`src/rtl/paralelo_serial_tx_pkg.sv`:
```
// Purpose: shared constants and state encoding for the parallel-to-serial link.
// Latency: n/a (declarations only).
// Backpressure: n/a.
// Also imported by the serial-to-parallel receiver benches so both ends agree
// on the comma byte, sync length and byte width.
package paralelo_serial_tx_pkg;

    localparam int                BYTE_W          = 8;
    localparam logic [BYTE_W-1:0] COMMA_BYTE      = 8'hBC;
    localparam int                SYNC_COMMAS_DEF = 4;

    typedef enum logic {
        ST_SYNC   = 1'b0,
        ST_ACTIVE = 1'b1
    } tx_state_t;

endpackage

```
`src/rtl/serializador_8b.sv`:
```
// Purpose: 8-bit MSB-first shift register with free-running bit counter.
// Latency: byte on load_dat at a boundary edge appears on data_out over the next 8 edges.
// Backpressure: none; load_dat is always taken at a boundary, caller picks the byte.
// Ports:
//   clk_32f  - bit clock
//   reset    - synchronous active-high reset
//   load_dat - byte loaded into the shift register on a boundary edge
//   data_out - registered serial output (sr[7] of the previous cycle)
//   boundary - high in the cycle whose edge loads the next byte (bit_cnt==7)
module serializador_8b
    import paralelo_serial_tx_pkg::*;
#(
    parameter logic [BYTE_W-1:0] COMMA = COMMA_BYTE
) (
    input  logic              clk_32f,
    input  logic              reset,
    input  logic [BYTE_W-1:0] load_dat,
    output logic              data_out,
    output logic              boundary
);

    localparam int CNT_W = $clog2(BYTE_W);

    logic [BYTE_W-1:0] sr;
    logic [CNT_W-1:0]  bit_cnt;

    assign boundary = (bit_cnt == CNT_W'(BYTE_W - 1));

    always_ff @(posedge clk_32f) begin
        if (reset) begin
            // A comma is preloaded so the first edge after release sends its MSB.
            sr       <= COMMA;
            bit_cnt  <= '0;
            data_out <= 1'b0;
        end else begin
            data_out <= sr[BYTE_W-1];
            bit_cnt  <= bit_cnt + CNT_W'(1);
            if (boundary) begin
                sr <= load_dat;
            end else begin
                sr <= {sr[BYTE_W-2:0], 1'b0};
            end
        end
    end

endmodule

```
`src/rtl/paralelo_serial_tx.sv`:
```
// Purpose: parallel-to-serial transmitter; sends SYNC_COMMAS commas, then user bytes or comma idle fill.
// Latency: 1 edge from byte acceptance to its MSB on data_out, 8 edges per byte.
// Backpressure: ready_out pulses one cycle per byte slot; data_in/valid_in ignored otherwise, no buffering.
// Ports:
//   clk_32f   - bit clock, all logic on rising edge
//   reset     - synchronous active-high reset, overrides everything
//   data_in   - byte to send, sampled when ready_out=1
//   valid_in  - data_in holds a real byte, sampled when ready_out=1
//   data_out  - registered serial line, MSB first
//   ready_out - byte-slot boundary, upstream byte consumed on this edge
//   active    - registered, high once the sync commas are out
//   err_comma - registered one-cycle pulse: a valid byte equal to COMMA was accepted
module paralelo_serial_tx
    import paralelo_serial_tx_pkg::*;
#(
    parameter logic [BYTE_W-1:0] COMMA       = COMMA_BYTE,
    parameter int                SYNC_COMMAS = SYNC_COMMAS_DEF
) (
    input  logic              clk_32f,
    input  logic              reset,
    input  logic [BYTE_W-1:0] data_in,
    input  logic              valid_in,
    output logic              data_out,
    output logic              ready_out,
    output logic              active,
    output logic              err_comma
);

    localparam int               CC_W      = $clog2(SYNC_COMMAS + 1);
    localparam logic [CC_W-1:0]  LAST_SYNC = CC_W'(SYNC_COMMAS - 1);

    tx_state_t         state;
    tx_state_t         state_nxt;
    logic [CC_W-1:0]   comma_cnt;
    logic              boundary;
    logic [BYTE_W-1:0] load_dat;
    logic              err_nxt;

    serializador_8b #(
        .COMMA (COMMA)
    ) u_ser (
        .clk_32f  (clk_32f),
        .reset    (reset),
        .load_dat (load_dat),
        .data_out (data_out),
        .boundary (boundary)
    );

    // State register plus the registered status outputs.
    always_ff @(posedge clk_32f) begin
        if (reset) begin
            state     <= ST_SYNC;
            comma_cnt <= '0;
            active    <= 1'b0;
            err_comma <= 1'b0;
        end else begin
            state     <= state_nxt;
            active    <= (state_nxt == ST_ACTIVE);
            err_comma <= err_nxt;
            if (state == ST_SYNC && boundary) begin
                comma_cnt <= comma_cnt + CC_W'(1);
            end
        end
    end

    // Next state: SYNC is left only after the last sync comma boundary; ACTIVE is sticky.
    always_comb begin
        state_nxt = state;
        if (state == ST_SYNC && boundary && comma_cnt == LAST_SYNC) begin
            state_nxt = ST_ACTIVE;
        end
    end

    // Outputs: byte selection and handshake. A valid byte equal to COMMA is
    // still sent as a comma (indistinguishable on the line) but flagged.
    always_comb begin
        ready_out = (state == ST_ACTIVE) && boundary;
        load_dat  = COMMA;
        err_nxt   = 1'b0;
        if (ready_out && valid_in) begin
            load_dat = data_in;
            err_nxt  = (data_in == COMMA);
        end
    end

endmodule

```
`config.mk`:
```
export PLATFORM = ihp-sg13g2
export DESIGN_NAME = paralelo_serial_tx
export DESIGN_NICKNAME = d
export VERILOG_FILES = /design/src/rtl/paralelo_serial_tx_pkg.sv /design/src/rtl/serializador_8b.sv /design/src/rtl/paralelo_serial_tx.sv
export SDC_FILE = /design/constraint.sdc
export NUM_CORES = 1
export LEC_CHECK = 0
export ABC_AREA = 1
export ABC_CLOCK_PERIOD_IN_PS = 1430
export BUFFER_PORTS_ARGS = -buffer_cell sg13g2_buf_2
export CORE_AREA = 35 35 98 101
export DETAILED_ROUTE_END_ITERATION = 7
export DIE_AREA = 0 0 133 136
export SETUP_SLACK_MARGIN = 0.2
export SLEW_MARGIN = 5
export SYNTH_ARGS = -nofsm -noshare
export SYNTH_HDL_FRONTEND = slang
export SYNTH_SLANG_ARGS = --single-unit
```
`constraint.sdc`:
```
create_clock -name clk_32f -period 1.43 [get_ports clk_32f]
set_input_delay 0.429 -clock clk_32f [delete_from_list [all_inputs] [get_ports clk_32f]]
set_output_delay 0.429 -clock clk_32f [all_outputs]
set_load 0.005 [all_outputs]
```
==> flow_summary.yaml, run 1 <==
cells_and_area:
  final_nets: 130
  insertedDiodeCount: 0
  area_delta_synth_final_pct: 22.0
  final.fill_count: 244
  layout-drive-gt1-share_pct: 19.2
  final_core_util_pct: 43.3
sta:
  unrepaired_setup_endpoints_after_global_routing: "false"
  max_freq_mhz: 869
  finalCritPeriodShare_pct: 80.5
  post-route-min-period_ns: 1.15
  clock_skew_ns: 0.00456
  final_setup_violating_endpoints: 0
  finalWorstSetupSlack_ns: 0.279
  finalMaxSlewViolations: 0
  max-slew-margin-rel_pct: 92.6
  actual_transition_at_the_worst_max_transition_pin_ns: 0.185
  finalHoldViolations: 0
  setup-tns-final_ns: 0
  fanout_violations: 0
synthesis:
  synth.top_cell.area_share_pct: 61.7
  synthesized_instance_count: 82
  ys_types: 16
  main_flop_type_after_synthesis: "dfrbpq_1"
  combined_area_of_all_synthesized_cells_um2: 1350
  synth_most_common_cell: "nor2_1"
  yosys-top-cells-area: "dfrbpq_1 (62%), nor2_1 (11%), nand2_1 (6.5%), inv_1 (4.0%), a21oi_1 (3.4%)"
  synth.yosys.seq_area_share_pct: 61.7
  synth-warning-count: 1
  synth_area_leader_cell: "dfrbpq_1"
  avgSynthCellArea_um2: 16.5
  yosys-top-cells-count: "nor2_1 (20), dfrbpq_1 (17), nand2_1 (12)"
  synth-seq-cells: 17
power:
  power.density_cell_area_nw_per_um2: 526
  total_leakage_power_nw: 139
  max-vdd-ir-drop_mv: 2.35
  report.power.total_mw: 0.866
detailed_routing:
  route.final.wire_length_mm: 2.19
  number_of_remaining_drc_errors: 0
  detailroute.wirelength.metal4_um: 31
  num_vias: 565
  wl_per_cell_um: 18.2
  detail_route.iter0.violations: 14
  detailedRoute.firstPassIterationCount: 4
  drt.antenna.violating_nets: 0
  wl_metal3_mm: 1.23
  route.layer.metal2.wl_um: 930
  detail_route.vias_per_cell: 4.71
clock_tree:
  total_clock_buffers_created_by_cts: 5
  cts_resized: 0
  clk_transition_reported_paths_ns: 0.06
  max-clock-path-buffers: 2
  cts_sinks: 17
  cts_hold_repair.buffers: 0
  cts_root_buffer: "buf_2"
  cts_max_level: 2
  postCtsSetupBuffers: 0
  insertion_delay_ns: 0.18
  tritoncts: "done"
critical_path:
  endpoint: "ready_out"
  ff_to_ff_setup_slack_ns: 0.47
  slowest_delay_ns: 0.23
  critical_path.cell_chain: "nand3_1 > nor2_1 > buf_2"
  critPathSlowestCell: "dfrbpq_1"
  timing.rr.start: "u_ser.bit_cnt[0]"
  worstSetupPathType: "reg -> out"
  setup.worst_path.end_class: "output port"
  worst_r2r_endpoint: "u_ser.sr[6]"
  reg2reg_depth: 5
  cp_max_fanout: 4
  worst_ep_required_time_ns: 1.00
  cp-start-kind: "flip-flop"
  worstSetupStartpoint: "u_ser.bit_cnt[0]"
  critical_path_arrival_ns: 0.72
worst_hold_path:
  worstHoldPathType: "reg -> reg"
  hp-start: "u_ser.sr[7]"
floorplanning:
  start_util_pct: 35.5
  num_io_pins: 15
  dieWidth_um: 133
  dieArea_um2: 18100
  n_tap_cell: 0
  core_area_um2: 3800
  fp.dieH_um: 136
  core.rowCount: 16
placed_design:
  port_buffers: 14
  dp_hpwl_mm: 1.83
  detailedPlace.worstSlack_ns: 0.241
  gpl.final_weighted_congestion: 0.502
global_route:
  via_count_of_the_first_global_routing_pass: 603
  globalRouteOverflowTotal: 0
  grt_first_pass_wirelength_mm: 3.54
  groute.usage.overall_pct: 1.88
  grt_max_degree: 9
  antenna_found_initial: 0
status:
  status: "finished clean"
run:
  drv_cap: 0
final cells by class:
type                    count  area, um2  area share [%]
clock inverters             3       16.3           0.991
tie cells                  17        123            7.49
repair buffers             15        134            8.15
inverters                  10       54.4            3.30
flip-flops and latches     17        833            50.6
multi-input cells          53        441            26.8
clock buffers               5       45.4            2.75
cells in the final DEF (no fill, tap or decap), types with 2 or more instances in the layout:
| master | synthesis | layout |
|---|---|---|
| a21oi_1 | 5 | 5 |
| buf_2 | 0 | 19 |
| dfrbpq_1 | 17 | 17 |
| inv_1 | 10 | 13 |
| nand2_1 | 12 | 12 |
| nand3_1 | 3 | 3 |
| nand4_1 | 2 | 2 |
| nor2_1 | 20 | 20 |
| nor2b_1 | 3 | 3 |
| o21ai_1 | 3 | 3 |
| tiehi | 1 | 17 |
worst max-delay path, delay by kind of cell, from the launching register on:
family	cells	cell delay (ns)
buffers and inverters	1	0.09
DFF	1	0.23
and+or+nand+nor	2	0.22
flip-flops by register name, indices dropped and copies added, names as in the netlist:
signal	flops
err_comma	1
u_ser.data_out	1
comma_cnt	3
u_ser.bit_cnt	3
u_ser.sr	8
state	1
power breakdown:
| part | internal, mW | total [mW] | switching, mW |
|---|---|---|---|
| Sequential | 0.644 | 0.649 | 0.00489 |
| Clock | 0.0757 | 0.182 | 0.107 |
| Combinational | 0.0155 | 0.0348 | 0.0193 |
| Total | 0.735 | 0.866 | 0.131 |
kinds of logic (layout without fill, tap and decap cells):
group / after synthesis / after routing / synth area share (%)
buffers and inverters: 11 / 33 / 5.11
DFF: 17 / 17 / 61.7
and+or+nand+nor: 45 / 45 / 27.3
AOI/OAI and AO/OA: 8 / 8 / 5.38
other: 1 / 17 / 0.538
per-stage QoR:
| stage | cells | area (um2) | hold WS, ns |
|---|---|---|---|
| after floorplan | 98 | 1470 | 0.243 |
| after global placement | 112 | 1590 | 0.263 |
| after detailed placement | 112 | 1590 | 0.266 |
| after CTS | 120 | 1650 | 0.282 |
| after global routing | 120 | 1650 | 0.294 |
| final | 120 | 1650 | 0.281 |
worst min path at each step:
stage | endpoint | slack (ns) | cells past startpoint
4_1_cts | u_ser.sr[1] | 0.28 | 2
6_report | u_ser.data_out | 0.28 | 1
2_1_floorplan | u_ser.data_out | 0.24 | 1
3_5_place_dp | u_ser.data_out | 0.27 | 1
3_3_place_gp | u_ser.sr[1] | 0.26 | 2
5_1_grt | u_ser.data_out | 0.29 | 1
layer usage:
| metal | global-route usage [%] | vias up | part of all wire, % |
|---|---|---|---|
| Metal2 | 3.65 | 233 | 43 |
| Metal4 | 0 | 0 | 1.4 |
| Metal5 | 0 | - | 0 |
| Metal1 | - | 325 | - |
| Metal3 | 3.83 | 7 | 56 |
No activity file was read; power rests on OpenSTA's default activity.
==> inputs of run 2 (changes only) <==
--- a/config.mk
+++ b/config.mk
@@ -6,7 +6,7 @@
 export NUM_CORES = 1
 export LEC_CHECK = 0
 export ABC_AREA = 1
-export ABC_CLOCK_PERIOD_IN_PS = 1430
+export ABC_CLOCK_PERIOD_IN_PS = 1010
 export BUFFER_PORTS_ARGS = -buffer_cell sg13g2_buf_2
 export CORE_AREA = 35 35 98 101
 export DETAILED_ROUTE_END_ITERATION = 7
==> constraint.sdc (replaced) <==
create_clock -name clk_32f -period 1.01 [get_ports clk_32f]
set_input_delay 0.303 -clock clk_32f [delete_from_list [all_inputs] [get_ports clk_32f]]
set_output_delay 0.303 -clock clk_32f [all_outputs]
set_load 0.005 [all_outputs]
==> flow_summary.yaml, run 2 (synthesis gave the netlist of run 1 again) <==
power:
  total_leakage_power_nw: 134
  power_switching_share_pct: 15.1
  report.power.total_mw: 1.23
  p_sw_mw: 0.187
  sequentialPowerShare_pct: 74.5
  max-vdd-ir-drop_mv: 3.82
  power_frac_comb_pct: 4.6
  power.density_cell_area_nw_per_um2: 700
  p_clk_share_pct: 20.9
  cellInternalPower_mw: 1.05
placed_design:
  dp_hpwl_mm: 1.84
  gpl.final_weighted_congestion: 0.502
  port_buffers: 14
clock_tree:
  cts_hold_repair.buffers: 0
  total_clock_buffers_created_by_cts: 5
  insertion_delay_ns: 0.19
  cts_root_buffer: "buf_2"
  cts_sinks: 17
  tritoncts: "done"
  max-clock-path-buffers: 2
  cts_max_level: 2
  clk_transition_reported_paths_ns: 0.05
critical_path:
  critical_path_arrival_ns: 1.04
  critical_path.cell_chain: "nand3_1 > buf_1 > buf_1 > buf_1 > buf_2 > nor2_2 > nand2_1 > a21oi_1"
  worstSetupPathType: "reg -> reg"
  worst_ep_required_time_ns: 1.07
  cp-start-kind: "flip-flop"
  slowest_delay_ns: 0.20
  critPathSlowestCell: "dfrbpq_2"
  setup.worst_path.end_class: "flip-flop"
  crit_top_cell: "buf_1"
  cp_max_fanout: 5
worst_hold_path:
  worstHoldPathType: "in -> reg"
sta:
  final_setup_violating_endpoints: 0
  clock_skew_ns: 0.00235
  finalHoldViolations: 0
  fanout_violations: 0
  unrepaired_setup_endpoints_after_global_routing: "true"
  max_freq_mhz: 1020
  max-slew-margin-rel_pct: 94.5
  actual_transition_at_the_worst_max_transition_pin_ns: 0.139
  finalCritPeriodShare_pct: 97.2
  post-route-min-period_ns: 0.982
  hold_ws_ns: 0.260
  finalMaxSlewViolations: 0
floorplanning:
  num_io_pins: 15
  dieArea_um2: 18100
  core_area_um2: 3800
  dieWidth_um: 133
  core.rowCount: 16
  start_util_pct: 35.5
  n_tap_cell: 0
  fp.dieH_um: 136
cells_and_area:
  final.fill_count: 237
  final_nets: 142
  layout.cells.most_common_list: "buf_2 (21), nor2_1 (20), tiehi (17), dfrbpq_1 (13)"
  largest_register_ff_count: 8
  area.sequential_um2: 840
  layout-drive-gt1-share_pct: 23.5
  register_name_with_the_most_flops: "u_ser.sr"
  insertedDiodeCount: 0
  area_delta_synth_final_pct: 30.6
  layout.cells.most_common: "buf_2"
  top_registers: "u_ser.sr (8), comma_cnt (3), u_ser.bit_cnt (3)"
  multiInputGateArea_um2: 441
global_route:
  grt_first_pass_wirelength_mm: 3.71
  via_count_of_the_first_global_routing_pass: 619
  grt_max_degree: 9
  groute.usage.overall_pct: 1.97
  globalRouteOverflowTotal: 0
  antenna_found_initial: 0
detailed_routing:
  wl_per_cell_um: 18.3
  drt.antenna.violating_nets: 0
  number_of_remaining_drc_errors: 0
  detail_route.iter0.violations: 14
  detailedRoute.firstPassIterationCount: 3
  detail_route.vias_per_cell: 4.64
  num_vias: 612
  route.final.wire_length_mm: 2.41
run:
  drv_cap: 0
status:
  status: "finished clean"
run 2: cell count changes in the layout (fill, tap and decap cells not counted), sizes merged:
cell  previous run  this run
buf             20        32
run 2: worst paths after layout:
check | start | end | slack [ns] | depth (start not counted)
worst max-delay path | u_ser.bit_cnt[2] | comma_cnt[2] | 0.03 | 8
worst min-delay path | reset | u_ser.bit_cnt[0] | 0.26 | 2
worst max register to register | u_ser.bit_cnt[2] | comma_cnt[2] | 0.03 | 8
worst min register to register | u_ser.sr[7] | u_ser.data_out | 0.27 | 1
run 2: layout make-up:
type	count	area share (%)
tie cells	17	7.00
flip-flops and latches	17	47.6
repair buffers	27	13.7
clock buffers	5	2.57
inverters	10	3.19
clock inverters	3	0.926
multi-input cells	53	25.0
run 2: layer usage:
metal	track usage (%)	wire length, um	vias to the layer above
Metal5	0	0	-
Metal4	0	17	0
Metal3	4.01	1300	8
Metal2	3.83	1090	254
Metal1	-	-	350
run 2: stage by stage:
stage	setup WS [ns]	utilization (%)	area (um2)	TNS, ns	std cells
after floorplan	0.245	-	1470	0	98
after global placement	0.0664	41.9	1590	0	113
after detailed placement	0.0436	41.9	1590	0	113
after CTS	0.0170	45.4	1730	0	130
after global routing	-0.0622	46.4	1760	-0.239	132
final	0.0279	46.4	1760	0	132
run 2: worst max-delay path: cells and delay by family, from the launching register on:
family                 cells  cell delay (ns)
flip-flops                 1             0.20
buffers and inverters      4             0.32
AO/OA/AOI/OAI              1             0.08
AND/OR/NAND/NOR            3             0.28
run 2: power by group through the flow:
stage	logic, mW	clock network [mW]	registers [mW]
3_5_place_dp	0.0505	0	0.932
2_1_floorplan	0.0260	0	0.930
5_1_grt	0.0651	0.298	0.918
6_report	0.0571	0.258	0.919
4_1_cts	0.0566	0.273	0.918
3_3_place_gp	0.0499	0	0.931
run 2: what timing repair did:
item,CTS,global route
gates resized for setup,3,5
pin swaps,2,5
setup endpoints to repair,11,16
setup buffers,9,2
==> inputs of run 3 (changes only) <==
==> constraint.sdc (replaced) <==
create_clock -name clk_32f -period 1.01 [get_ports clk_32f]
set_input_delay 0.101 -clock clk_32f [delete_from_list [all_inputs] [get_ports clk_32f]]
set_output_delay 0.101 -clock clk_32f [all_outputs]
set_load 0.005 [all_outputs]
==> flow_summary.yaml, run 3 (synthesis gave the netlist of run 1 again) <==
status:
  status: "finished clean"
floorplanning:
  core.rowCount: 16
  core_area_um2: 3800
  dieWidth_um: 133
  n_tap_cell: 0
  dieArea_um2: 18100
  start_util_pct: 35.5
  num_io_pins: 15
  fp.dieH_um: 136
power:
  total_leakage_power_nw: 135
  p_sw_mw: 0.187
  p_clk_share_pct: 20.9
  sequentialPowerShare_pct: 74.7
  power_switching_share_pct: 15.2
  power.density_cell_area_nw_per_um2: 716
  max-vdd-ir-drop_mv: 10.4
  report.power.total_mw: 1.23
  power_frac_comb_pct: 4.4
  cellInternalPower_mw: 1.05
global_route:
  grt_first_pass_wirelength_mm: 3.35
  groute.usage.overall_pct: 1.83
  globalRouteOverflowTotal: 0
  antenna_found_initial: 0
  grt_max_degree: 9
  via_count_of_the_first_global_routing_pass: 572
cells_and_area:
  layout.cells.most_common_list: "buf_2 (21), tiehi (17), nor2_1 (15), dfrbpq_1 (14)"
  final_nets: 136
  largest_register_ff_count: 8
  register_name_with_the_most_flops: "u_ser.sr"
  layout-drive-gt1-share_pct: 27.0
  area_delta_synth_final_pct: 27.7
  final.fill_count: 240
  area.sequential_um2: 838
  layout.cells.most_common: "buf_2"
  top_registers: "u_ser.sr (8), comma_cnt (3), u_ser.bit_cnt (3)"
  post-route-cell-area_um2: 1720
  insertedDiodeCount: 0
  multiInputGateArea_um2: 459
placed_design:
  dp_hpwl_mm: 1.78
  gpl.final_weighted_congestion: 0.505
  port_buffers: 14
  placed_cell_area_um2: 1590
critical_path:
  setup.worst_path.end_class: "output port"
  worstSetupStartpoint: "u_ser.bit_cnt[1]"
  cp_max_fanout: 3
  timing.rr.start: "u_ser.bit_cnt[0]"
  worst_ep_required_time_ns: 0.91
  cp-start-kind: "flip-flop"
  critical_path_arrival_ns: 0.68
  worstSetupPathType: "reg -> out"
sta:
  finalCritPeriodShare_pct: 77.3
  finalHoldViolations: 0
  actual_transition_at_the_worst_max_transition_pin_ns: 0.122
  max_freq_mhz: 1280
  fanout_violations: 0
  setup-tns-final_ns: 0
  final_setup_violating_endpoints: 0
  finalMaxSlewViolations: 0
  post-route-min-period_ns: 0.780
  clock_skew_ns: 0.00399
  unrepaired_setup_endpoints_after_global_routing: "true"
  max-slew-margin-rel_pct: 95.1
detailed_routing:
  route.layer.metal2.wl_mm: 1.11
  wl_metal3_mm: 1.21
  drt.antenna.violating_nets: 0
  detail_route.iter0.violations: 6
  detailedRoute.firstPassIterationCount: 4
  detailroute.wirelength.metal4_um: 0
  num_vias: 566
  detail_route.vias_per_cell: 4.49
  wl_per_cell_um: 18.4
  number_of_remaining_drc_errors: 0
  route.final.wire_length_mm: 2.32
clock_tree:
  cts_hold_repair.buffers: 0
  max-clock-path-buffers: 2
  insertion_delay_ns: 0.19
  cts_max_level: 2
  clk_transition_reported_paths_ns: 0.06
  tritoncts: "done"
  cts_root_buffer: "buf_2"
  total_clock_buffers_created_by_cts: 5
  cts_sinks: 17
worst_hold_path:
  hp-start: "data_in[0]"
  worstHoldPathType: "in -> reg"
run:
  drv_cap: 0
[run 3: path summary, 6_finish.rpt]
path,to,slack [ns],depth (start not counted)
setup / recovery,ready_out,0.23,3
hold / removal,u_ser.sr[0],0.08,3
setup reg to reg,u_ser.sr[1],0.23,5
hold reg to reg,u_ser.data_out,0.27,1
[run 3: area by class of cell]
class                           instances  share of cell area [%]
Clock buffer                            5                    2.63
Clock inverter                          3                   0.947
Inverter                               10                    3.47
Multi-Input combinational cell         53                    26.6
Sequential cell                        17                    48.6
Tie cell                               17                    7.16
Timing Repair Buffer                   21                    10.5
[run 3: critical path, stage by stage, from the launching register on]
cell      delay, ns
dfrbpq_2       0.20
nand3_1        0.12
nor2_1         0.08
buf_2          0.09
[run 3: repair_timing]
| item | in CTS | in global routing |
|---|---|---|
| setup endpoints to repair | 11 | 12 |
| setup buffers | 3 | 2 |
| endpoints found under the hold margin | 0 | 0 |
| resized for setup | 5 | 7 |
| gates cloned | 0 | 0 |
| pin swaps | 1 | 1 |
[run 3: per-stage QoR]
step | hold slack (ns) | util [%] | instances | setup WS [ns]
after floorplan | 0.154 | - | 98 | 0.305
after global placement | 0.253 | 41.9 | 113 | 0.224
after detailed placement | 0.250 | 41.9 | 113 | 0.176
after CTS | 0.0726 | 44.3 | 124 | 0.204
after global routing | 0.0639 | 45.3 | 126 | 0.159
final | 0.0758 | 45.3 | 126 | 0.230
[run 3: power groups by stage]
| stage | Clock (mW) | Combinational [mW] | Sequential, mW |
|---|---|---|---|
| after floorplan | 0 | 0.0260 | 0.930 |
| after global placement | 0 | 0.0488 | 0.932 |
| after detailed placement | 0 | 0.0491 | 0.932 |
| after CTS | 0.269 | 0.0519 | 0.920 |
| after global routing | 0.295 | 0.0614 | 0.920 |
| final | 0.258 | 0.0549 | 0.921 |
[run 3: metal layers]
metal   up-vias  GRT usage (%)  share of wire [%]
Metal1      337              -                  -
Metal2      229           3.70                 48
Metal3        0           3.60                 52
Metal4        0              0                  0
Metal5        -              0                  0
